==> src/rtl/pi_link_pkg.sv <==
// rtl/pi_link_pkg.sv - shared types and constants for the Pi byte-link frame loader
package pi_link_pkg;

  // Frame parser states
  typedef enum logic [1:0] {
    IDLE = 2'd0,
    HDR  = 2'd1,
    DATA = 2'd2,
    CHK  = 2'd3
  } state_t;

  localparam logic [7:0] DEF_SYNC_BYTE = 8'hA5;

  // Header byte layout: {bank[1:0], last[5:0]}
  localparam int BANK_MSB = 7;
  localparam int BANK_LSB = 6;
  localparam int LEN_MSB  = 5;
  localparam int LEN_LSB  = 0;

  localparam int NUM_BANKS = 4;
  localparam int ADDR_W    = 6;
  localparam int DATA_W    = 8;

  // One-hot write strobe for a bank index
  function automatic logic [NUM_BANKS-1:0] bank_onehot(input logic [1:0] bank);
    return NUM_BANKS'(1) << bank;
  endfunction

endpackage

==> src/rtl/pi_link_timer.sv <==
// rtl/pi_link_timer.sv - idle-gap watchdog counter for in-frame byte spacing
module pi_link_timer
  import pi_link_pkg::*;
#(
  parameter int TIMEOUT_CYCLES = 1024
) (
  input  logic clk,
  input  logic rst_n,
  input  logic run,
  input  logic clear,
  output logic expired
);

  localparam int CNT_W = (TIMEOUT_CYCLES > 2) ? $clog2(TIMEOUT_CYCLES) : 1;
  localparam logic [CNT_W-1:0] LAST = CNT_W'(TIMEOUT_CYCLES - 1);

  logic [CNT_W-1:0] cnt;

  // Expiry is flagged combinationally on the cycle whose edge would complete
  // TIMEOUT_CYCLES strobe-free cycles, so the caller reacts on that same edge.
  assign expired = run && !clear && (cnt == LAST);

  // Count strobe-free cycles while a frame is open; restart on any strobe
  always_ff @(posedge clk or negedge rst_n) begin
    if (!rst_n) begin
      cnt <= '0;
    end else if (!run || clear || expired) begin
      cnt <= '0;
    end else begin
      cnt <= cnt + 1'b1;
    end
  end

endmodule

==> src/rtl/pi_load_ctrl.sv <==
// rtl/pi_load_ctrl.sv - framed SYNC/header/data/checksum loader into four memory banks
module pi_load_ctrl
  import pi_link_pkg::*;
#(
  parameter logic [7:0] SYNC_BYTE      = DEF_SYNC_BYTE,
  parameter int         TIMEOUT_CYCLES = 1024
) (
  input  logic                 pi_clk,
  input  logic                 rst_n,
  input  logic [DATA_W-1:0]    gpio_pin,
  input  logic                 write_enable,
  output logic [NUM_BANKS-1:0] mem_we,
  output logic [ADDR_W-1:0]    mem_addr,
  output logic [DATA_W-1:0]    mem_wdata,
  output logic [NUM_BANKS-1:0] bank_ready,
  output logic                 busy,
  output logic                 done,
  output logic                 err,
  output logic [5:0]           LED
);

  state_t state, state_next;

  logic [1:0]        bank_q;
  logic [ADDR_W-1:0] last_q;
  logic [ADDR_W-1:0] addr_q;
  logic [DATA_W-1:0] chk_q;

  logic hdr_take;
  logic data_take;
  logic chk_take;
  logic timeout;
  logic expired;

  assign busy = (state != IDLE);
  assign LED  = {err, busy, bank_ready};

  pi_link_timer #(
    .TIMEOUT_CYCLES(TIMEOUT_CYCLES)
  ) u_timer (
    .clk    (pi_clk),
    .rst_n  (rst_n),
    .run    (busy),
    .clear  (write_enable),
    .expired(expired)
  );

  // State register
  always_ff @(posedge pi_clk or negedge rst_n) begin
    if (!rst_n) begin
      state <= IDLE;
    end else begin
      state <= state_next;
    end
  end

  // Next-state decode and per-byte action selects; a SYNC value seen
  // after the header is plain payload, there is no mid-frame resync
  always_comb begin
    state_next = state;
    hdr_take   = 1'b0;
    data_take  = 1'b0;
    chk_take   = 1'b0;
    timeout    = 1'b0;
    case (state)
      IDLE: begin
        if (write_enable && (gpio_pin == SYNC_BYTE)) begin
          state_next = HDR;
        end
      end
      HDR: begin
        if (expired) begin
          timeout    = 1'b1;
          state_next = IDLE;
        end else if (write_enable) begin
          hdr_take   = 1'b1;
          state_next = DATA;
        end
      end
      DATA: begin
        if (expired) begin
          timeout    = 1'b1;
          state_next = IDLE;
        end else if (write_enable) begin
          data_take = 1'b1;
          if (addr_q == last_q) begin
            state_next = CHK;
          end
        end
      end
      CHK: begin
        if (expired) begin
          timeout    = 1'b1;
          state_next = IDLE;
        end else if (write_enable) begin
          chk_take   = 1'b1;
          state_next = IDLE;
        end
      end
      default: begin
        state_next = IDLE;
      end
    endcase
  end

  // Frame context: bank, length, running xor and address counter
  always_ff @(posedge pi_clk or negedge rst_n) begin
    if (!rst_n) begin
      bank_q <= '0;
      last_q <= '0;
      addr_q <= '0;
      chk_q  <= '0;
    end else if (hdr_take) begin
      bank_q <= gpio_pin[BANK_MSB:BANK_LSB];
      last_q <= gpio_pin[LEN_MSB:LEN_LSB];
      addr_q <= '0;
      chk_q  <= gpio_pin;
    end else if (data_take) begin
      addr_q <= addr_q + 1'b1;
      chk_q  <= chk_q ^ gpio_pin;
    end
  end

  // Registered memory write port; address and data hold between writes
  always_ff @(posedge pi_clk or negedge rst_n) begin
    if (!rst_n) begin
      mem_we    <= '0;
      mem_addr  <= '0;
      mem_wdata <= '0;
    end else begin
      mem_we <= '0;
      if (data_take) begin
        mem_we    <= bank_onehot(bank_q);
        mem_addr  <= addr_q;
        mem_wdata <= gpio_pin;
      end
    end
  end

  // Frame outcome: bank_ready per bank, done pulse, sticky err
  always_ff @(posedge pi_clk or negedge rst_n) begin
    if (!rst_n) begin
      bank_ready <= '0;
      done       <= 1'b0;
      err        <= 1'b0;
    end else begin
      done <= 1'b0;
      if (hdr_take) begin
        bank_ready[gpio_pin[BANK_MSB:BANK_LSB]] <= 1'b0;
        err <= 1'b0;
      end
      if (chk_take) begin
        if (gpio_pin == chk_q) begin
          bank_ready[bank_q] <= 1'b1;
          done <= 1'b1;
        end else begin
          err <= 1'b1;
        end
      end
      if (timeout) begin
        err <= 1'b1;
      end
    end
  end

endmodule

==> config.mk <==
export PLATFORM = asap7
export DESIGN_NAME = pi_load_ctrl
export DESIGN_NICKNAME = d
export VERILOG_FILES = /design/src/rtl/pi_link_pkg.sv /design/src/rtl/pi_link_timer.sv /design/src/rtl/pi_load_ctrl.sv
export SDC_FILE = /design/constraint.sdc
export NUM_CORES = 1
export LEC_CHECK = 0
export BUFFER_PORTS_ARGS = -buffer_cell BUFx3_ASAP7_75t_R
export CAP_MARGIN = 10
export CORE_UTILIZATION = 55
export CORNER = TC
export DETAILED_ROUTE_END_ITERATION = 7
export PLACE_DENSITY = 0.79
export SLEW_MARGIN = 0
export SYNTH_ARGS = -nofsm -noshare
export SYNTH_HDL_FRONTEND = slang
export SYNTH_SLANG_ARGS = --single-unit
==> constraint.sdc <==
# times in ps, capacitances in fF
create_clock -name pi_clk -period 330 [get_ports pi_clk]
set_input_delay 82.5 -clock pi_clk [delete_from_list [all_inputs] [get_ports pi_clk]]
set_output_delay 82.5 -clock pi_clk [all_outputs]
set_load 1 [all_outputs]
==> results.json <==
{
  "cp_top_family": "flip-flops",
  "clock_latency_ps": 63,
  "grt-ovfl-total": 0,
  "wl_m2_microns": 270,
  "cellPowerDensity_nw_per_um2": 16290,
  "slew_viol_final": 0,
  "ys.flop_type": "DFFASRHQNx1",
  "maxCapViolCount": 0,
  "cts.clk_slew.worst_paths_ps": 31,
  "nets": 405,
  "avgSynthCellArea_sq_um": 0.1456,
  "num_antenna_cells": 0,
  "fill_cells": 401,
  "outcome": "finished clean",
  "grt_pass1_vias": 2724,
  "setup_viol": 0,
  "worstReg2RegEnd": "last_q[0]",
  "routed_wl_microns": 752,
  "arrival_ps": 215,
  "rows": 32,
  "max_clock_freq_mhz": 3364,
  "reg2reg_depth": 5,
  "synth_warnings": 1,
  "first_pass_iters": 2,
  "syn-instance-count": 299,
  "skew_ps": 5.064,
  "cp_slowest_cell": "DFFASRHQNx1",
  "grt_usage": 0.08218,
  "dieArea_sq_um": 118.7,
  "yosys.cell_count.top_type": "DFFASRHQNx1",
  "worstPathRequired_ps": 248,
  "m3_wirelength_microns": 370,
  "synth_cell_types": 29,
  "synth_top_area_share": 0.5050,
  "fin_ws_ps": 32.76,
  "cp_num_buf_inv": 1,
  "ys_top_cells_by_count": "58 x DFFASRHQNx1, 38 x INVx1, 36 x AO21x1, 20 x NOR2x1, 18 x OA21x2",
  "drc": 0,
  "drive_gt1_frac": 0.2932,
  "hpwl_microns": 540.9,
  "die_h_microns": 10.90,
  "cts_resized": 0,
  "final_hold_viol_count": 0,
  "cts_inserted_buffers": 9,
  "cts_setup_buffers": 0,
  "path_cells": "NAND2x1 -> BUFx3",
  "ctsHoldBuffers": 0,
  "synthArstFlopShare": 1.000,
  "grt_pass1_wl_microns": 1256,
  "ctsLongestPathBuffers": 2,
  "yosysSeqAreaShare": 0.5050,
  "r2r_slack_ps": 37,
  "ys_ff_latch": 58,
  "post_drt_wl_per_cell_microns": 1.624,
  "cts-root-buf": "BUFx2",
  "synth_area_sq_um": 43.54,
  "io_buffers": 41,
  "max_stage_delay_ps": 92,
  "peakVddDrop_v": 0.003450,
  "tritoncts": "done",
  "dieWidth_microns": 10.90,
  "via_per_inst": 6.315,
  "vias": 2924,
  "cp_max_fo": 9,
  "worst_pin_slew_ps": 174.8,
  "dpl_worst_slack_ps": 37.03,
  "grt_max_degree": 59,
  "cp.depth": 2,
  "drt_iter0_drc": 117,
  "worst_hold_path_type": "in -> async",
  "start_kind": "register",
  "leakagePower_nw": 35.76,
  "period_share": 0.9007,
  "io_pins": 42,
  "htree_levels": 3,
  "ant_nets": 0,
  "setup.worst_path.class": "reg -> out",
  "gp_congestion": 0.5532,
  "final.setup.tns_ps": 0,
  "area_delta_synth_final_pct": 19.69,
  "whs_ps": 41.39,
  "clock_sinks": 58,
  "synth_area_leaders": "DFFASRHQNx1 51%, AO21x1 7.2%, XNOR2x2 4.8%, OA21x2 4.2%, NOR2x1 4.0%",
  "slew_headroom": 0.4536,
  "initial_core_util": 0.5690,
  "cp-end-kind": "primary output",
  "synth_largest_area_cell": "DFFASRHQNx1",
  "rsz0062_at_grt": "false",
  "r2r_start": "state[0]",
  "min_period_ps": 297.2,
  "wl_m4_microns": 76,
  "core_sq_um": 76.52
}
kinds of logic after synthesis:
logic type / after synthesis / synth area share
simple gates: 95 / 0.1962
flops: 58 / 0.5050
other cells: 1 / 0.001005
buf+inv: 56 / 0.07066
compound gates: 72 / 0.1641
xor+xnor: 17 / 0.06296
per-layer routing:
metal	part of all wire	vias to the layer above	global-route usage
M1	-	1109	-
M2	0.36	1615	0.1807
M3	0.49	166	0.1564
M4	0.10	34	0.03042
M5	0.045	0	0.03819
M6	0	0	0
M7	0	-	0
through the flow:
stage	std cells	util	total power, mW	instance area, sq um
floorplan	356	-	0.6159	46.03
global placement	447	0.6589	0.6908	50.42
detailed placement	447	0.6589	0.6966	50.42
CTS	463	0.6810	0.8519	52.11
global route	463	0.6810	0.8801	52.11
finish	463	0.6810	0.8487	52.11
flip-flops by register name (all words and copies together) (netlist names):
signal / cells
mem_addr: 6
bank_ready: 4
u_timer.cnt: 10
err: 1
mem_we: 4
last_q: 6
bank_q: 2
state: 2
mem_wdata: 8
chk_q: 8
addr_q: 6
done: 1
power breakdown:
group          switching, mW  total [mW]  internal [mW]
Clock                 0.0778       0.159         0.0808
Combinational          0.146       0.345          0.200
Sequential            0.0719       0.345          0.273
layout make-up:
cell class                      instances  area [sq um]  area share
Clock buffer                           14         1.516     0.02910
Clock inverter                          2        0.1750    0.003358
Inverter                               38         1.662     0.03190
Multi-Input combinational cell        184         18.43      0.3537
Sequential cell                        58         21.99      0.4219
Tap cell                               64         1.866     0.03581
Tie cell                               58         2.537     0.04868
Timing Repair Buffer                   45         3.937     0.07555
cells in the final DEF (no fill, tap or decap):
cell type    instances
AND2x2              14
AND3x1              16
AND4x1               2
AND5x1               1
AO21x1              36
AO22x2               1
AO32x1               5
AOI21x1              3
AOI22x1              1
BUFx10               3
BUFx2               10
BUFx3               45
BUFx8                1
DFFASRHQNx1         58
INVx1               38
INVx4                2
NAND2x1             17
NOR2x1              20
NOR2x2               1
OA211x2              1
OA21x2              18
OAI21x1              7
OR2x2                4
OR3x1               14
OR3x2                1
OR4x1                3
OR5x1                2
TIEHIx1             58
XNOR2x1              1
XNOR2x2             13
XOR2x2               3
worst max path at each step:
stage,startpoint,end,slack (ps)
CTS,state[1],busy,33
global placement,gpio_pin[2],bank_ready[1],40
detailed placement,gpio_pin[2],bank_ready[0],37
floorplan,gpio_pin[7],bank_ready[0],63
global route,state[0],LED[4],22
finish,state[0],LED[4],33
Power figures use the tool's default switching activity.
